--- src/rtl/sd_ring_array.sv ---
`default_nettype none
// ============================================================================
// Module   : sd_ring_array
// Purpose  : N-channel ring-coupled sigma-delta modulator array. Each channel
//            has a coupling integrator steered by its two ring neighbours'
//            bitstream bits, followed by a gained second-stage quantiser.
//            All arithmetic saturates, and a sticky flag records any clamp.
//            The coupling constant k is updated through a valid/ready
//            handshake and only takes effect at frame boundaries. A
//            per-frame ones-density count is kept for each channel.
// Ports    : clk        rising-edge clock
//            reset      asynchronous active-high reset
//            en         advance modulators and frame counter
//            k_in       signed new k value
//            k_valid    k_in offered
//            k_ready    pending register empty, an offer will be accepted
//            sd_out     bitstream, bit i = channel i
//            ovf        sticky saturation flag per channel
//            frame_done one-cycle pulse on the last cycle of each frame
//            density    ones count per channel over the previous frame
// Revision : 1.0 - initial release
// ============================================================================
module sd_ring_array #(
    parameter int                        NCH       = 3,
    parameter int                        BITWIDTH  = 32,
    parameter int                        POSTGAIN  = 2,
    parameter int                        FRAME_LEN = 16,
    parameter logic [NCH*BITWIDTH-1:0]   SEED      = '0,
    localparam int                       CW        = $clog2(FRAME_LEN + 1)
) (
    input  logic                         clk,
    input  logic                         reset,
    input  logic                         en,
    input  logic signed [BITWIDTH-1:0]   k_in,
    input  logic                         k_valid,
    output logic                         k_ready,
    output logic [NCH-1:0]               sd_out,
    output logic [NCH-1:0]               ovf,
    output logic                         frame_done,
    output logic [NCH*CW-1:0]            density
);

    // Internal arithmetic is carried wide enough that no intermediate
    // (three-term sum, shifted integrator) can wrap before clamping.
    localparam int XW = 2 * BITWIDTH + 2;
    localparam int FW = $clog2(FRAME_LEN);

    localparam logic signed [XW-1:0] c_one = XW'(1);
    localparam logic signed [XW-1:0] c_max = (c_one <<< (BITWIDTH - 1)) - c_one;
    localparam logic signed [XW-1:0] c_min = -(c_one <<< (BITWIDTH - 1));
    localparam logic signed [XW-1:0] c_fs  = c_one <<< (BITWIDTH - 2);
    localparam logic [FW-1:0]        c_last = FW'(FRAME_LEN - 1);

    function automatic logic signed [XW-1:0] clamp(input logic signed [XW-1:0] v);
        if (v > c_max) begin
            return c_max;
        end else if (v < c_min) begin
            return c_min;
        end
        return v;
    endfunction

    // ------------------------------------------------------------------
    // Frame counter and k handshake
    // ------------------------------------------------------------------
    logic [FW-1:0]               r_fcnt;
    logic signed [BITWIDTH-1:0]  r_k_active;
    logic signed [BITWIDTH-1:0]  r_k_pend;
    logic                        r_pend_full;
    logic signed [XW-1:0]        w_k;

    assign frame_done = en && (r_fcnt == c_last);
    assign k_ready    = ~r_pend_full;
    assign w_k        = XW'(r_k_active);

    always_ff @(posedge clk or posedge reset) begin
        if (reset) begin
            r_fcnt      <= '0;
            r_k_active  <= '0;
            r_k_pend    <= '0;
            r_pend_full <= 1'b0;
        end else begin
            if (en) begin
                r_fcnt <= (r_fcnt == c_last) ? '0 : r_fcnt + FW'(1);
            end
            // Promotion and capture are exclusive: capture requires an
            // empty pending register, promotion requires a full one. A
            // capture on the boundary edge therefore waits a whole frame.
            if (frame_done && r_pend_full) begin
                r_k_active  <= r_k_pend;
                r_pend_full <= 1'b0;
            end
            if (k_valid && !r_pend_full) begin
                r_k_pend    <= k_in;
                r_pend_full <= 1'b1;
            end
        end
    end

    // ------------------------------------------------------------------
    // Per-channel modulator and density counter
    // ------------------------------------------------------------------
    for (genvar i = 0; i < NCH; i++) begin : g_ch
        localparam int c_nxt = (i + 1) % NCH;
        localparam int c_prv = (i + NCH - 1) % NCH;

        logic signed [BITWIDTH-1:0] r_integ;
        logic signed [BITWIDTH-1:0] r_acc;
        logic                       r_ovf;
        logic [CW-1:0]              r_count;
        logic [CW-1:0]              r_density;

        logic signed [XW-1:0]       w_t1;
        logic signed [XW-1:0]       w_t2;
        logic signed [XW-1:0]       w_fb;
        logic signed [XW-1:0]       w_isum;
        logic signed [XW-1:0]       w_isat;
        logic signed [XW-1:0]       w_graw;
        logic signed [XW-1:0]       w_g;
        logic signed [XW-1:0]       w_qsum;
        logic signed [XW-1:0]       w_qsat;
        logic                       w_clip;

        always_comb begin
            w_t1   = sd_out[c_nxt] ? w_k : -w_k;
            w_t2   = sd_out[c_prv] ? -w_k : w_k;
            w_fb   = sd_out[i] ? -c_one : c_one;
            w_isum = XW'(r_integ) + w_t1 + w_t2 + w_fb;
            w_isat = clamp(w_isum);
            // Quantiser sees the integrator value from before this edge.
            w_graw = XW'(r_integ) <<< POSTGAIN;
            w_g    = clamp(w_graw);
            w_qsum = XW'(r_acc) + w_g - (sd_out[i] ? c_fs : -c_fs);
            w_qsat = clamp(w_qsum);
            w_clip = (w_isat != w_isum) || (w_g != w_graw) || (w_qsat != w_qsum);
        end

        always_ff @(posedge clk or posedge reset) begin
            if (reset) begin
                r_integ   <= '0;
                r_acc     <= SEED[i*BITWIDTH +: BITWIDTH];
                r_ovf     <= 1'b0;
                r_count   <= '0;
                r_density <= '0;
            end else if (en) begin
                r_integ <= BITWIDTH'(w_isat);
                r_acc   <= BITWIDTH'(w_qsat);
                if (w_clip) begin
                    r_ovf <= 1'b1;
                end
                // The last cycle's bit is folded straight into the reported
                // density so a frame of all ones reports FRAME_LEN.
                if (frame_done) begin
                    r_density <= r_count + CW'(sd_out[i]);
                    r_count   <= '0;
                end else if (sd_out[i]) begin
                    r_count <= r_count + CW'(1);
                end
            end
        end

        assign sd_out[i]                = ~r_acc[BITWIDTH-1];
        assign ovf[i]                   = r_ovf;
        assign density[i*CW +: CW]      = r_density;
    end

endmodule
`default_nettype wire

--- config.mk ---
export PLATFORM = ihp-sg13g2
export DESIGN_NAME = sd_ring_array
export DESIGN_NICKNAME = d
export VERILOG_FILES = /design/src/rtl/sd_ring_array.sv
export SDC_FILE = /design/constraint.sdc
export NUM_CORES = 2
export LEC_CHECK = 0
export BUFFER_PORTS_ARGS = -buffer_cell sg13g2_buf_2
export CORE_UTILIZATION = 38
export CTS_BUF_LIST = sg13g2_buf_2
export CTS_CLUSTER_SIZE = 8
export DETAILED_ROUTE_END_ITERATION = 10
export GPL_ROUTABILITY_DRIVEN = 1
export PLACE_DENSITY = 0.48
export SKIP_CTS_REPAIR_TIMING = 1
export SYNTH_ARGS = -nofsm -noshare
export SYNTH_HDL_FRONTEND = slang
export SYNTH_SLANG_ARGS = --single-unit
--- constraint.sdc ---
create_clock -name clk -period 11.9 [get_ports clk]
set_input_delay 1.19 -clock clk [delete_from_list [all_inputs] [get_ports clk]]
set_output_delay 1.19 -clock clk [all_outputs]
set_load 0.05 [all_outputs]
==> summary.txt <==
Outcome
  • Outcome: finished, violations left
  • Failing checks: fanout limit

Critical path
  • WP data arrival: 7.32 ns
  • Crit path launch: r_k_active[2]
  • Worst EP required: 12.48 ns
  • RR Startpoint: r_k_active[2]
  • CP Capture Type: flop
  • CP max FO: 8
  • Setup slack, reg-to-reg: 5.16 ns
  • Type of the worst setup path: flop to flop
  • Startpoint Class: flop

Yosys
  • Post-synthesis xor/xnor area fraction: 12.8%
  • Sequential fraction of the synthesis area: 18.9%
  • Mapped Cells: 6666
  • Syn. warnings: 1
  • Compound-cell area share of the yosys netlist: 24.4%
  • Post-synth cell types: 38
  • Simple-gate area share of the yosys netlist: 27.6%
  • Post-synthesis mux area share: 3.43%
  • Leading area contributor after synthesis: dfrbpq_1
  • Top cell type's share of synthesized area: 18.9%
  • Area contributors post-synth: dfrbpq_1, xnor2_1, o21ai_1
  • Combinational family with the most area after synthesis: simple AND/OR/NAND/NOR gates
  • Mapped cell area: 76400 µm²
  • Main flop type after synthesis: dfrbpq_1
  • Post-synthesis area per instance: 11.5 µm²
  • Post-Syn Nets: 6702
  • FF+latch count, synth: 294

STA
  • Setup violations, final: 0
  • Unrepaired setup endpoints after global routing: no
  • Final Hold Fails: 0
  • Worst setup margin: 5.16 ns
  • Worst slew pin tran: 0.723 ns
  • Max-fanout violation count: 1
  • Post-route setup TNS: 0 ns
  • Rel. slew slack: 71.2%
  • Final min period: 6.74 ns
  • Maximum clock rate: 148 MHz
  • Fin. max-slew vios: 0
  • Tcrit/Tclk final: 56.6%
  • Clock Skew: 0.107 ns

Clock network
  • TritonCTS Sinks: 294
  • CTS tree: built
  • Num CTS Buffers: 100
  • Later-pin clock latency in the skew report: 0.78 ns
  • CTS root buffer: buf_2
  • Longest Clk Path Bufs: 3
  • Max H-tree Level: 4
  • Clock slew at reported path FFs: 0.05 ns

Placed design
  • Place WS: 5.25 ns
  • IO buf count: 58
  • Placer Congestion: 0.494
  • Placed cell areas: 72300 µm²
  • Detailed Place HPWL: 174000 µm

Cells and area
  • Area growth, synth to finish: -3.59%
  • Ant. Diodes: 0
  • Final Cell Area: 73600 µm²
  • Nets: 6480
  • Share of layout cells above drive strength 1: 3.31%

Routing
  • Avg WL per Cell: 32.7 µm
  • Number of DRC markers in iteration 0: 2968
  • DR vias: 44300
  • DRT antenna net count: 0
  • Avg Vias per Cell: 6.81
  • Drt drc: 0
  • DRT Wirelength: 212000 µm
  • First-pass DRT Iterations: 7

Worst hold path
  • Hold crit path type: flop to flop
  • Hold path start: r_fcnt[3]

Global route
  • GR Overflow Total: 0
  • Vias in the first global route: 42700
  • Pin count of the biggest net entering global routing: 17
  • First-pass GRT wire length: 315000 µm
  • Total track usage: 11.5%
  • Antenna violations before repair: 1

Die
  • Initial core utilization: 38.2%
  • # rows: 118
  • Die Y-Extent: 483 µm
  • Num ports: 59
  • Core ar.: 200000 µm²
  • Die W: 483 µm
  • Well Taps: 0
  • Area of the die: 234000 µm²

Job
  • # Max-Cap Violations: 0
-- layout make-up --
type | instances | area [µm²]
fill | 13600 | 126000
multi-input combinational | 5190 | 52100
sequential | 294 | 14400
timing repair buffer | 571 | 4250
inverter | 287 | 1570
clock buffer | 113 | 1030
clock inverter | 48 | 285
-- cell usage in the layout, fill, tap and decap left out, types with 125 or more instances in the layout --
cell	Yosys	routed
a21o_1	125	125
a21oi_1	592	592
xnor2_1	526	526
nor3_1	183	183
nand3_1	235	235
xor2_1	149	149
and2_1	142	142
a22oi_1	182	182
buf_1	570	513
dfrbpq_1	294	294
a221oi_1	175	175
buf_2	180	171
nor2_1	663	663
mux2_1	140	140
inv_1	283	320
o21ai_1	781	781
nand2b_1	131	131
nand2_1	715	715
-- critical path, stage by stage, from the launching register on --
cell      delay (ns)
dfrbpq_1        0.25
nor4_2          0.34
nand4_1         0.53
nor4_2          0.54
nand4_1         0.59
nor4_2          0.53
nand3_1         0.46
or2_1           0.26
nand2_1         0.09
xor2_1          0.18
and2_1          0.17
or2_1           0.12
nand2_1         0.07
nor2b_1         0.09
xnor2_1         0.20
a21oi_1         0.11
and3_1          0.10
nor3_1          0.37
nor3_1          0.13
nor2_1          0.08
and3_1          0.29
buf_1           0.19
buf_1           0.28
buf_1           0.27
buf_1           0.24
o21ai_1         0.10
-- kinds of logic (layout without fill, tap and decap cells) --
| logic type | after synthesis | count (layout) |
|---|---|---|
| AND/OR/NAND/NOR | 2513 | 2513 |
| AO/OA/AOI/OAI | 1860 | 1860 |
| buffers and inverters | 1182 | 1019 |
| XOR/XNOR | 675 | 675 |
| flip-flops | 294 | 294 |
| multiplexers | 142 | 142 |
-- registers in the layout, summed over array words and instances (netlist names) --
signal,flops
g_ch.r_count,15
g_ch.r_integ,96
r_fcnt,4
r_pend_full,1
g_ch.r_ovf,3
g_ch.r_acc,96
r_k_pend,32
g_ch.r_density,15
r_k_active,32
-- path summary, 6_finish.rpt --
check                                           end  cells after the start
worst max-delay path            g_ch[0].r_integ[15]                     25
max in group asynchronous         g_ch[1].r_acc[21]                      8
min in group asynchronous       g_ch[2].r_integ[20]                      2
worst max register to register  g_ch[0].r_integ[15]                     25
worst min register to register            r_fcnt[3]                      1
worst min-delay path                      r_fcnt[3]                      1
-- cells in the mapped netlist (4+ instances only) --
master      n
o21ai_1   781
inv_2       4
nand4_1    59
nor4_2      5
or4_1      11
nor4_1     44
dfrbpq_1  294
xor2_1    149
a221oi_1  175
or3_1      28
nor2_2      7
xnor2_1   526
and3_1     34
nand2_2     6
buf_8      40
a22oi_1   182
nor2_1    663
buf_1     570
and4_1     11
mux2_1    140
and2_1    142
a21oi_2     5
nand2_1   715
a21o_1    125
nor3_2      5
a21oi_1   592
nor2b_1   115
buf_4     103
or2_1      95
buf_2     180
nand3_1   235
nand2b_1  131
nor3_1    183
inv_1     283
nand3b_1   23
-- metal layers --
metal | GRT usage, % | part of all wire [%] | routed length (µm)
Metal4 | 0.281 | 4.2 | 9020
Metal5 | 0 | 0.045 | 96
Metal2 | 26.7 | 49 | 104000
Metal3 | 19.5 | 47 | 99500
-- stage by stage --
| stage | util, % | hold WS [ns] | instances |
|---|---|---|---|
| after global routing | 36.9 | 0.296 | 6503 |
| after global placement | 36.2 | 0.266 | 6342 |
| after detailed placement | 36.2 | 0.273 | 6342 |
| final | 36.9 | 0.280 | 6503 |
| after CTS | 36.9 | 0.283 | 6503 |
| after floorplan | - | 0.256 | 6666 |
Power is not shown: default switching activity piles up to over one toggle a cycle in this logic, so the estimate is an artifact.
